===== src/rtl/hex_display_scanner.sv =====
// Four-digit multiplexed seven-segment driver for the 16-bit ALU result bus.
// Captures a word on Load, then scans the digits with dead time, leading-zero blanking and a status decimal point.
module hex_display_scanner #(
    parameter int REFRESH_COUNT = 50000,
    parameter int DEAD_CYCLES   = 2,
    parameter bit BLANK_LEADING = 1'b1,
    parameter bit ACTIVE_LOW    = 1'b1
) (
    input  logic        Clock,
    input  logic        Reset,
    input  logic [15:0] Value,
    input  logic        Flag,
    input  logic        Load,
    input  logic        Enable,
    output logic [3:0]  Anodes,
    output logic [6:0]  Segments,
    output logic        DecimalPoint,
    output logic        DigitTick
);

    localparam int CountWidth = (REFRESH_COUNT > 2) ? $clog2(REFRESH_COUNT) : 1;
    localparam logic [CountWidth-1:0] LastCount = CountWidth'(REFRESH_COUNT - 1);
    localparam logic [CountWidth-1:0] DeadLimit = CountWidth'(DEAD_CYCLES);

    // XOR masks that turn the active-high internal form into board polarity.
    localparam logic [3:0] AnodeMask   = {4{ACTIVE_LOW}};
    localparam logic [6:0] SegmentMask = {7{ACTIVE_LOW}};
    localparam logic       PointMask   = ACTIVE_LOW;

    logic [15:0]           heldValue;
    logic                  heldFlag;
    logic [CountWidth-1:0] count;
    logic [1:0]            digitIdx;

    logic [3:0] nibble;
    logic [3:0] zeroFrom;
    logic       digitBlanked;
    logic       inDead;
    logic [3:0] nextAnodes;
    logic [6:0] nextSegments;
    logic       nextPoint;

    function automatic logic [6:0] hexToSegments(input logic [3:0] hex);
        logic [6:0] seg;
        case (hex)
            4'h0: seg = 7'b0111111;
            4'h1: seg = 7'b0000110;
            4'h2: seg = 7'b1011011;
            4'h3: seg = 7'b1001111;
            4'h4: seg = 7'b1100110;
            4'h5: seg = 7'b1101101;
            4'h6: seg = 7'b1111101;
            4'h7: seg = 7'b0000111;
            4'h8: seg = 7'b1111111;
            4'h9: seg = 7'b1101111;
            4'hA: seg = 7'b1110111;
            4'hB: seg = 7'b1111100;
            4'hC: seg = 7'b0111001;
            4'hD: seg = 7'b1011110;
            4'hE: seg = 7'b1111001;
            default: seg = 7'b1110001;
        endcase
        return seg;
    endfunction

    // zeroFrom[i]: nibbles i..3 are all zero; digit 0 is never blanked.
    assign zeroFrom[3] = (heldValue[15:12] == 4'h0);
    assign zeroFrom[2] = zeroFrom[3] && (heldValue[11:8] == 4'h0);
    assign zeroFrom[1] = zeroFrom[2] && (heldValue[7:4] == 4'h0);
    assign zeroFrom[0] = 1'b0;

    assign digitBlanked = BLANK_LEADING && zeroFrom[digitIdx];
    assign inDead       = (count < DeadLimit);

    always_comb begin
        case (digitIdx)
            2'd0:    nibble = heldValue[3:0];
            2'd1:    nibble = heldValue[7:4];
            2'd2:    nibble = heldValue[11:8];
            default: nibble = heldValue[15:12];
        endcase
    end

    always_comb begin
        // NOTE: every output of this block is given a default first, so no path leaves a latch behind.
        nextAnodes   = 4'b0000;
        nextSegments = 7'b0000000;
        nextPoint    = 1'b0;
        if (Enable && !inDead && !digitBlanked) begin
            nextAnodes   = 4'b0001 << digitIdx;
            nextSegments = hexToSegments(nibble);
            nextPoint    = heldFlag && (digitIdx == 2'd0);
        end
    end

    always_ff @(posedge Clock) begin
        if (Reset) begin
            heldValue    <= 16'h0000;
            heldFlag     <= 1'b0;
            count        <= '0;
            digitIdx     <= 2'd0;
            DigitTick    <= 1'b0;
            Anodes       <= AnodeMask;
            Segments     <= SegmentMask;
            DecimalPoint <= PointMask;
        end else begin
            // NOTE: non-blocking assignments here so every register samples the pre-edge state.
            if (Load) begin
                heldValue <= Value;
                heldFlag  <= Flag;
            end
            DigitTick <= 1'b0;
            if (Enable) begin
                if (count == LastCount) begin
                    count     <= '0;
                    digitIdx  <= digitIdx + 2'd1;
                    DigitTick <= 1'b1;
                end else begin
                    count <= count + CountWidth'(1);
                end
            end
            Anodes       <= nextAnodes ^ AnodeMask;
            Segments     <= nextSegments ^ SegmentMask;
            DecimalPoint <= nextPoint ^ PointMask;
        end
    end

endmodule


===== config.mk =====
export PLATFORM = asap7
export DESIGN_NAME = hex_display_scanner
export DESIGN_NICKNAME = d
export VERILOG_FILES = /design/src/rtl/hex_display_scanner.sv
export SDC_FILE = /design/constraint.sdc
export NUM_CORES = 1
export LEC_CHECK = 0
export BUFFER_PORTS_ARGS = -buffer_cell BUFx2_ASAP7_75t_R
export CORE_ASPECT_RATIO = 1.25
export CORE_UTILIZATION = 53
export CORNER = BC
export DETAILED_ROUTE_END_ITERATION = 7
export PLACE_DENSITY = 0.78
export SLEW_MARGIN = 5
export SYNTH_ARGS = -nofsm -noshare
export SYNTH_HDL_FRONTEND = slang
export SYNTH_SLANG_ARGS = --single-unit

===== constraint.sdc =====
# times in ps, capacitances in fF
create_clock -name Clock -period 220 [get_ports Clock]
set_clock_uncertainty 15 [all_clocks]
set_input_delay 33 -clock Clock [delete_from_list [all_inputs] [get_ports Clock]]
set_output_delay 33 -clock Clock [all_outputs]
set_load 1 [all_outputs]

==> flow_metrics.py, run 1 <==
metrics = {
    "synth": {
        "synth_seq_cells": 48,
        "synth_xor_area_share_pct": 4.00,
        "synth-compound-area-share_pct": 20.8,
        "synth-simple-area-share_pct": 28.7,
        "synth_cells": 257,
        "ys_top_cells_by_area": "DFFHQNx1 (39%), NAND2x1 (7.5%), OA211x2 (7.1%)",
        "synth.most_common_cell": "DFFHQNx1",
        "yosysWarningCount": 1,
        "synth_comb_area_leader": "simple AND/OR/NAND/NOR gates",
        "postSynthAreaPerCell_sq_um": 0.140,
        "syn_area_sq_um": 36.0,
        "synth_ff_type": "DFFHQNx1",
        "yosysSeqAreaShare_pct": 38.8,
        "synthArstFlopShare_pct": 0,
        "synth_commonest_cells": "DFFHQNx1 (48), NAND2x1 (31), OA211x2 (22), INVx1 (18), AND2x2 (16)",
        "synth_top_cell_by_area": "DFFHQNx1",
        "synthAdderAreaFrac_pct": 0.364,
        "syn_nets": 278,
        "synth.distinct_cells": 34,
        "synth_top_area_share_pct": 38.8,
    },
    "critical_path": {
        "critical_path_class": "flip-flop to flip-flop",
        "arrival_ps": 232,
        "crit_fanout": 6,
        "r2r_cells": 5,
        "crit_path_end_kind": "flip-flop",
        "cp_data_required_time_ps": 240,
        "worstReg2RegEnd": "count[15]",
        "reg2reg_slack_ps": 7,
        "start_kind": "flip-flop",
        "worstReg2RegStart": "count[8]",
    },
    "cts": {
        "cts.sinks": 48,
        "post-cts-setup-buffers": 0,
        "clockBufferDepth": 2,
        "clock-root-buffer": "BUFx2",
        "cts_tree": "built",
        "htreeDepth": 2,
        "clk_latency_ps": 41,
        "clkTransAtPathRegs_ps": 31,
        "cts-buffers-inserted": 5,
    },
    "grt": {
        "grt_max_degree": 35,
        "globalRouteTotalUtil_pct": 7.00,
        "overflow": 0,
        "grt_pass1_vias": 2279,
        "grt_pass1_wl_um": 963,
    },
    "drt": {
        "route.m4.wl_um": 54,
        "route.vias.total": 2451,
        "drc_errors": 0,
        "ant_nets": 0,
        "viasPerCell": 6.42,
        "firstDrtPassIters": 4,
        "wl_m2_um": 214,
        "drt_iter0_drc": 94,
        "wl_per_cell_um": 1.51,
        "routed_wl_um": 578,
        "wl_m3_um": 293,
    },
    "layout": {
        "final_cells": 382,
        "nets": 336,
        "final_util_pct": 64.5,
        "diodes": 0,
        "drive_gt1_share_pct": 47.8,
        "synthToLayoutAreaGrowth_pct": 17.1,
    },
    "worst_hold_path": {
        "hold-path-endpoint": "heldValue[0]",
        "hold_start": "Value[0]",
        "whs_path_depth": 3,
        "hold_class": "input port to flip-flop",
    },
    "sta": {
        "rsz0062_at_grt": "no",
        "worst_slack_ps": 7.26,
        "worstMarginPinSlew_ps": 76.0,
        "max_freq_mhz": 4700,
        "relSlewSlack_pct": 76.2,
        "setup-tns-final_ps": 0,
        "min_period_ps": 213,
        "slew_violations": 0,
        "period_share_pct": 96.7,
        "finalSetupViolCount": 0,
        "hold_viol": 0,
    },
    "place": {
        "dpl.cell_count": 355,
        "dp_hpwl_um": 424,
        "place_congestion": 0.520,
        "io_buffer_count": 33,
        "place_ws_ps": 6.43,
    },
    "power": {
        "p_leak_uw": 0.0272,
        "p_per_area_nw_per_um2": 14000,
        "peakVddDrop_v": 0.00406,
        "fin_total_pwr_uw": 592,
    },
    "die": {
        "num_io_pins": 34,
        "die_w_um": 9.38,
        "die-height_um": 11.2,
        "dieArea_sq_um": 105,
        "core_area_sq_um": 65.4,
        "rows": 33,
        "start_util_pct": 55.1,
    },
    "status": {
        "status": "completed",
    },
    "job": {
        "maxCapViolCount": 0,
    },
}
## what timing repair did
| action | 4_1_cts | 5_1_grt |
|---|---|---|
| gates resized for setup | 0 | 1 |
| hold endpoints to repair | 20 | 0 |
| hold buffers | 19 | 0 |
| setup endpoints to repair | 0 | 1 |
## placed cells by master (no fill, tap or decap), types with 6 or more instances in the layout
cell type / count
AO211x2: 9
DFFHQNx1: 47
OR3x1: 8
BUFx3: 17
OR4x1: 7
AO21x1: 6
INVx1: 18
AND3x1: 13
OA211x2: 22
AND2x2: 16
NAND2x1: 31
BUFx2: 59
AND4x1: 6
OR5x1: 8
## cell families (layout without fill, tap and decap cells)
logic type | count (synthesis) | count (layout)
AO/OA/AOI/OAI | 52 | 52
flip-flops | 48 | 48
XOR/XNOR | 9 | 9
adder cells (fa/ha/maj) | 1 | 1
AND/OR/NAND/NOR | 109 | 109
buffers and inverters | 38 | 97
## registers in the layout (all words and copies together) (netlist names)
name / cells
count: 16
heldValue: 16
Segments: 7
Anodes: 4
digitIdx: 2
DecimalPoint: 1
DigitTick: 1
heldFlag: 1
## routing by layer
layer | vias to the layer above | track usage (%) | part of all wire [%]
M7 | - | 0 | 0
M6 | 0 | 0 | 0
M5 | 0 | 1.96 | 2.8
M4 | 20 | 3.11 | 9.3
M3 | 106 | 14.6 | 51
M2 | 1294 | 14.3 | 37
M1 | 1031 | - | -
## worst max-delay path by stage
stage	startpoint	end
after global placement	count[9]	count[15]
after floorplan	count[1]	count[15]
after global routing	count[8]	count[15]
after detailed placement	count[8]	count[15]
after CTS	count[8]	count[15]
final	count[8]	count[15]
## layout make-up
| class | instances | area (sq um) |
|---|---|---|
| timing repair buffer | 69 | 5.28 |
| clock buffer | 8 | 0.627 |
| multi-input combinational | 171 | 19.4 |
| inverter | 20 | 0.933 |
| fill | 355 | 23.2 |
| sequential | 48 | 14.0 |
| tap | 66 | 1.92 |
## critical path, stage by stage (launching register included)
cell	delay, ps
DFFHQNx2	55
OR5x1	33
OR3x1	26
OR5x1	37
XOR2x2	27
AND2x4	13
## metrics by stage
step	area [sq um]	hold slack [ps]
6_report	42.2	5.75
5_1_grt	42.2	3.53
4_1_cts	42.2	5.30
3_5_place_dp	40.2	33.1
3_3_place_gp	40.2	32.7
2_1_floorplan	36.0	14.3
## power breakdown
part / internal [uW] / switching, uW
logic: 48.3 / 40.0
registers: 338 / 9.92
clock network: 53.4 / 102
Note: power is estimated with default switching activity, not from simulation.
==> inputs of run 2 (changes only) <==
--- a/config.mk
+++ b/config.mk
@@ -7,10 +7,12 @@
 export LEC_CHECK = 0
 export BUFFER_PORTS_ARGS = -buffer_cell BUFx2_ASAP7_75t_R
 export CORE_ASPECT_RATIO = 1.25
-export CORE_UTILIZATION = 53
+export CORE_MARGIN = 1
+export CORE_UTILIZATION = 54
 export CORNER = BC
+export CTS_BUF_LIST = BUFx4_ASAP7_75t_R BUFx8_ASAP7_75t_R
 export DETAILED_ROUTE_END_ITERATION = 7
-export PLACE_DENSITY = 0.78
+export PLACE_DENSITY = 0.79
 export SLEW_MARGIN = 5
 export SYNTH_ARGS = -nofsm -noshare
 export SYNTH_HDL_FRONTEND = slang
==> flow_metrics.py, run 2 (same netlist as run 1, synthesis figures left out) <==
metrics = {
    "layout": {
        "final_cells": 381,
        "drive_gt1_share_pct": 47.6,
        "final_util_pct": 65.5,
        "largest_registers": "count (16), heldValue (16), Segments (7)",
        "final_common_cell": "BUFx2",
        "nets": 335,
        "diodes": 0,
        "mostFrequentLayoutCells": "BUFx2 (52), DFFHQNx1 (48), NAND2x1 (31), OA211x2 (22), INVx1 (18)",
        "synthToLayoutAreaGrowth_pct": 17.1,
    },
    "sta": {
        "max_freq_mhz": 4650,
        "worstMarginPinSlew_ps": 75.0,
        "worst_hold_slack_ps": 3.10,
        "slew_violations": 0,
        "min_period_ps": 215,
        "relSlewSlack_pct": 76.6,
        "period_share_pct": 97.8,
        "finalSetupViolCount": 0,
        "hold_viol": 0,
        "setup-tns-final_ps": 0,
        "rsz0062_at_grt": "no",
    },
    "die": {
        "start_util_pct": 55.9,
        "die-height_um": 11.1,
        "rows": 33,
        "core_area_sq_um": 64.5,
        "dieArea_sq_um": 104,
        "die_w_um": 9.31,
        "num_io_pins": 34,
    },
    "power": {
        "fin_total_pwr_uw": 609,
        "pwr-share-seq_pct": 57.1,
        "p_sw_uw": 161,
        "p_clk_share_pct": 28.5,
        "p_sw_share_pct": 26.4,
        "p_per_area_nw_per_um2": 14400,
        "p_comb_share_pct": 14.4,
        "peakVddDrop_v": 0.00543,
        "intPower_uw": 448,
        "p_leak_uw": 0.0272,
    },
    "critical_path": {
        "crit_path_end_kind": "flip-flop",
        "path_cells": "OR2x2, OR5x2, OR5x1, XOR2x2, AND2x4",
        "r2r_cells": 5,
        "start_kind": "flip-flop",
        "crit_cells": 5,
        "critical_path_class": "flip-flop to flip-flop",
        "crit_family": "simple AND/OR/NAND/NOR gates",
        "max_stage_delay_ps": 50,
        "arrival_ps": 236,
        "crit_buf_inv": 0,
        "cp_data_required_time_ps": 241,
        "crit_fanout": 8,
        "crit_slowest_cell": "OR5x2",
    },
    "place": {
        "place_congestion": 0.528,
        "io_buffer_count": 33,
        "dpl.cell_count": 354,
        "dp_hpwl_um": 411,
    },
    "drt": {
        "ant_nets": 0,
        "firstDrtPassIters": 4,
        "drt_iter0_drc": 33,
        "wl_per_cell_um": 1.44,
        "route.vias.total": 2420,
        "viasPerCell": 6.35,
        "drc_errors": 0,
        "routed_wl_um": 550,
    },
    "cts": {
        "htreeDepth": 2,
        "cts.sinks": 48,
        "clock-root-buffer": "BUFx4",
        "clk_latency_ps": 44,
        "cts_tree": "built",
        "clkTransAtPathRegs_ps": 23,
        "clockBufferDepth": 2,
        "cts-buffers-inserted": 5,
        "post-cts-setup-buffers": 0,
    },
    "grt": {
        "overflow": 0,
        "globalRouteTotalUtil_pct": 6.79,
        "grt_pass1_vias": 2315,
        "grt_max_degree": 35,
        "grt_pass1_wl_um": 938,
    },
    "status": {
        "status": "completed",
    },
    "worst_hold_path": {
        "hold_class": "input port to flip-flop",
        "whs_path_depth": 3,
    },
    "job": {
        "maxCapViolCount": 0,
    },
}
==> run 2: changes by cell type in the layout (fill, tap and decap cells not counted), sizes merged <==
| cell | change |
|---|---|
| BUF | -4 |
| INV | +3 |
==> run 2: area by class of cell <==
cell class	instances	area [sq um]
clock buffer	5	0.510
tap	66	1.92
timing repair buffer	68	5.19
multi-input combinational	171	19.4
fill	341	22.3
sequential	48	14.0
inverter	20	0.933
clock inverter	3	0.219
==> run 2: repair_timing <==
| item | CTS | global route |
|---|---|---|
| hold buffers | 19 | 0 |
| resized for setup | 0 | 1 |
| hold endpoints to repair | 20 | 0 |
| endpoints found under the setup margin | 0 | 3 |
==> run 2: per-layer routing <==
metal	part of all wire [%]	GRT usage, %	wire length (um)
M7	0	0	0
M6	0	0	0
M3	53	15.3	292
M4	7.5	2.60	41
M2	36	12.5	200
M5	2.9	2.45	16
==> run 2: through the flow <==
step | setup slack (ps) | area, sq um
2_1_floorplan | 0.715 | 36.0
3_3_place_gp | 5.85 | 40.1
3_5_place_dp | 2.87 | 40.1
4_1_cts | 4.43 | 42.2
5_1_grt | 0.824 | 42.2
6_report | 4.93 | 42.2
==> run 2: worst paths after layout <==
kind         startpoint      endpoint  slack [ps]
max            count[2]      count[9]           5
min            Value[4]  heldValue[4]           3
max reg2reg    count[2]      count[9]           5
min reg2reg   count[12]     count[12]          33
==> run 2: power groups by stage <==
stage | logic [uW] | registers, uW | clock network, uW
finish | 87.6 | 348 | 174
global route | 91.6 | 349 | 185
CTS | 87.5 | 348 | 176
detailed placement | 80.1 | 361 | 0
global placement | 79.5 | 361 | 0
floorplan | 64.6 | 361 | 0
==> run 2: worst min-delay path, delay by kind of cell <==
family          cells  cell delay [ps]
buf+inv             2               22
compound gates      1               20
==> inputs of run 3 (changes only) <==
--- a/config.mk
+++ b/config.mk
@@ -12,7 +12,9 @@
 export CORNER = BC
 export CTS_BUF_LIST = BUFx4_ASAP7_75t_R BUFx8_ASAP7_75t_R
 export DETAILED_ROUTE_END_ITERATION = 7
+export HOLD_SLACK_MARGIN = 10.0
 export PLACE_DENSITY = 0.79
+export RECOVER_POWER = 50
 export SLEW_MARGIN = 5
 export SYNTH_ARGS = -nofsm -noshare
 export SYNTH_HDL_FRONTEND = slang
==> flow_metrics.py, run 3 (same netlist as run 1, synthesis figures left out) <==
metrics = {
    "status": {
        "status": "completed",
    },
    "sta": {
        "period_share_pct": 97.7,
        "rsz0062_at_grt": "no",
        "finalSetupViolCount": 0,
        "worstMarginPinSlew_ps": 75.2,
        "max_freq_mhz": 4650,
        "hold_viol": 0,
        "relSlewSlack_pct": 76.5,
        "setup-tns-final_ps": 0,
        "worst_hold_slack_ps": 12.8,
        "slew_violations": 0,
        "min_period_ps": 215,
    },
    "place": {
        "dp_hpwl_um": 411,
        "io_buffer_count": 33,
        "place_congestion": 0.528,
    },
    "cts": {
        "clock-root-buffer": "BUFx4",
        "post-cts-setup-buffers": 0,
        "clockBufferDepth": 2,
        "htreeDepth": 2,
        "cts.sinks": 48,
        "cts_tree": "built",
        "cts-buffers-inserted": 5,
        "clk_latency_ps": 44,
        "clkTransAtPathRegs_ps": 22,
    },
    "critical_path": {
        "crit_path_end_kind": "flip-flop",
        "arrival_ps": 236,
        "start_kind": "flip-flop",
        "crit_fanout": 8,
        "max_stage_delay_ps": 50,
        "crit_slowest_cell": "OR5x2",
        "crit_buf_inv": 0,
        "reg2reg_slack_ps": 5,
        "crit_family": "simple AND/OR/NAND/NOR gates",
        "critical_path_class": "flip-flop to flip-flop",
        "cp_data_required_time_ps": 241,
        "path_cells": "OR2x2, OR5x2, OR5x1, XOR2x2, AND2x4",
    },
    "grt": {
        "grt_max_degree": 35,
        "overflow": 0,
        "globalRouteTotalUtil_pct": 7.21,
        "grt_pass1_vias": 2436,
        "grt_pass1_wl_um": 994,
    },
    "die": {
        "num_io_pins": 34,
        "start_util_pct": 55.9,
        "dieArea_sq_um": 104,
        "core_area_sq_um": 64.5,
        "die_w_um": 9.31,
        "die-height_um": 11.1,
        "rows": 33,
    },
    "power": {
        "p_leak_uw": 0.0280,
        "peakVddDrop_v": 0.00533,
        "p_per_area_nw_per_um2": 14200,
        "fin_total_pwr_uw": 617,
    },
    "layout": {
        "final_common_cell": "BUFx2",
        "mostFrequentLayoutCells": "BUFx2 (73), DFFHQNx1 (48), NAND2x1 (31), OA211x2 (22), INVx1 (18)",
        "synthToLayoutAreaGrowth_pct": 20.9,
        "largest_registers": "count (16), heldValue (16), Segments (7)",
        "nets": 354,
        "fillers": 331,
        "drive_gt1_share_pct": 50.6,
        "diodes": 0,
    },
    "worst_hold_path": {
        "hold_class": "input port to flip-flop",
    },
    "drt": {
        "route.vias.total": 2502,
        "firstDrtPassIters": 4,
        "wl_m2_um": 210,
        "ant_nets": 0,
        "route.m4.wl_um": 39,
        "routed_wl_um": 580,
        "viasPerCell": 6.26,
        "drc_errors": 0,
        "highest_layer": "M5",
        "drt_iter0_drc": 60,
        "wl_m3_um": 312,
        "wl_per_cell_um": 1.45,
    },
    "job": {
        "maxCapViolCount": 0,
    },
}
==> run 3: where the power goes <==
part | total [uW] | internal, uW | switching [uW]
registers | 348 | 338 | 9.81
clock network | 175 | 61.8 | 113
logic | 94.6 | 53.3 | 41.3
total | 617 | 453 | 164
==> run 3: tightest hold or removal path, delay by kind of cell <==
| family | cells | cell delay, ps |
|---|---|---|
| simple gates | 2 | 17 |
| buf+inv | 3 | 33 |
==> run 3: layout make-up <==
type                            count  area [sq um]  area share (%)
Tap cell                           66          1.92            4.42
Multi-Input combinational cell    171          19.4            44.6
Clock inverter                      3         0.219           0.502
Timing Repair Buffer               87          6.55            15.0
Clock buffer                        5         0.510            1.17
Inverter                           20         0.933            2.14
Sequential cell                    48          14.0            32.1
==> run 3: path summary, 6_finish.rpt <==
kind	cells after the start	start	to
hold / removal	5	Enable	count[0]
hold reg to reg	2	count[12]	count[12]
setup / recovery	5	count[2]	count[9]
setup reg to reg	5	count[2]	count[9]
==> run 3: metrics by stage <==
stage	area (sq um)	util [%]	std cells	setup slack, ps
detailed placement	40.1	62.2	354	2.87
global route	43.6	67.6	400	0.874
finish	43.6	67.6	400	5.11
global placement	40.1	62.2	354	5.85
floorplan	36.0	-	257	0.715
CTS	43.6	67.6	400	4.43
==> run 3: per-layer routing <==
metal | up-vias | track usage, %
M2 | 1306 | 13.2
M1 | 1067 | -
M5 | 0 | 2.58
M6 | 0 | 0
M4 | 21 | 2.63
M7 | - | 0
M3 | 108 | 16.4
==> run 3: repair_timing <==
item,CTS,global route
endpoints found under the hold margin,20,0
endpoints found under the setup margin,0,3
resized for setup,0,1
hold buffers,38,0
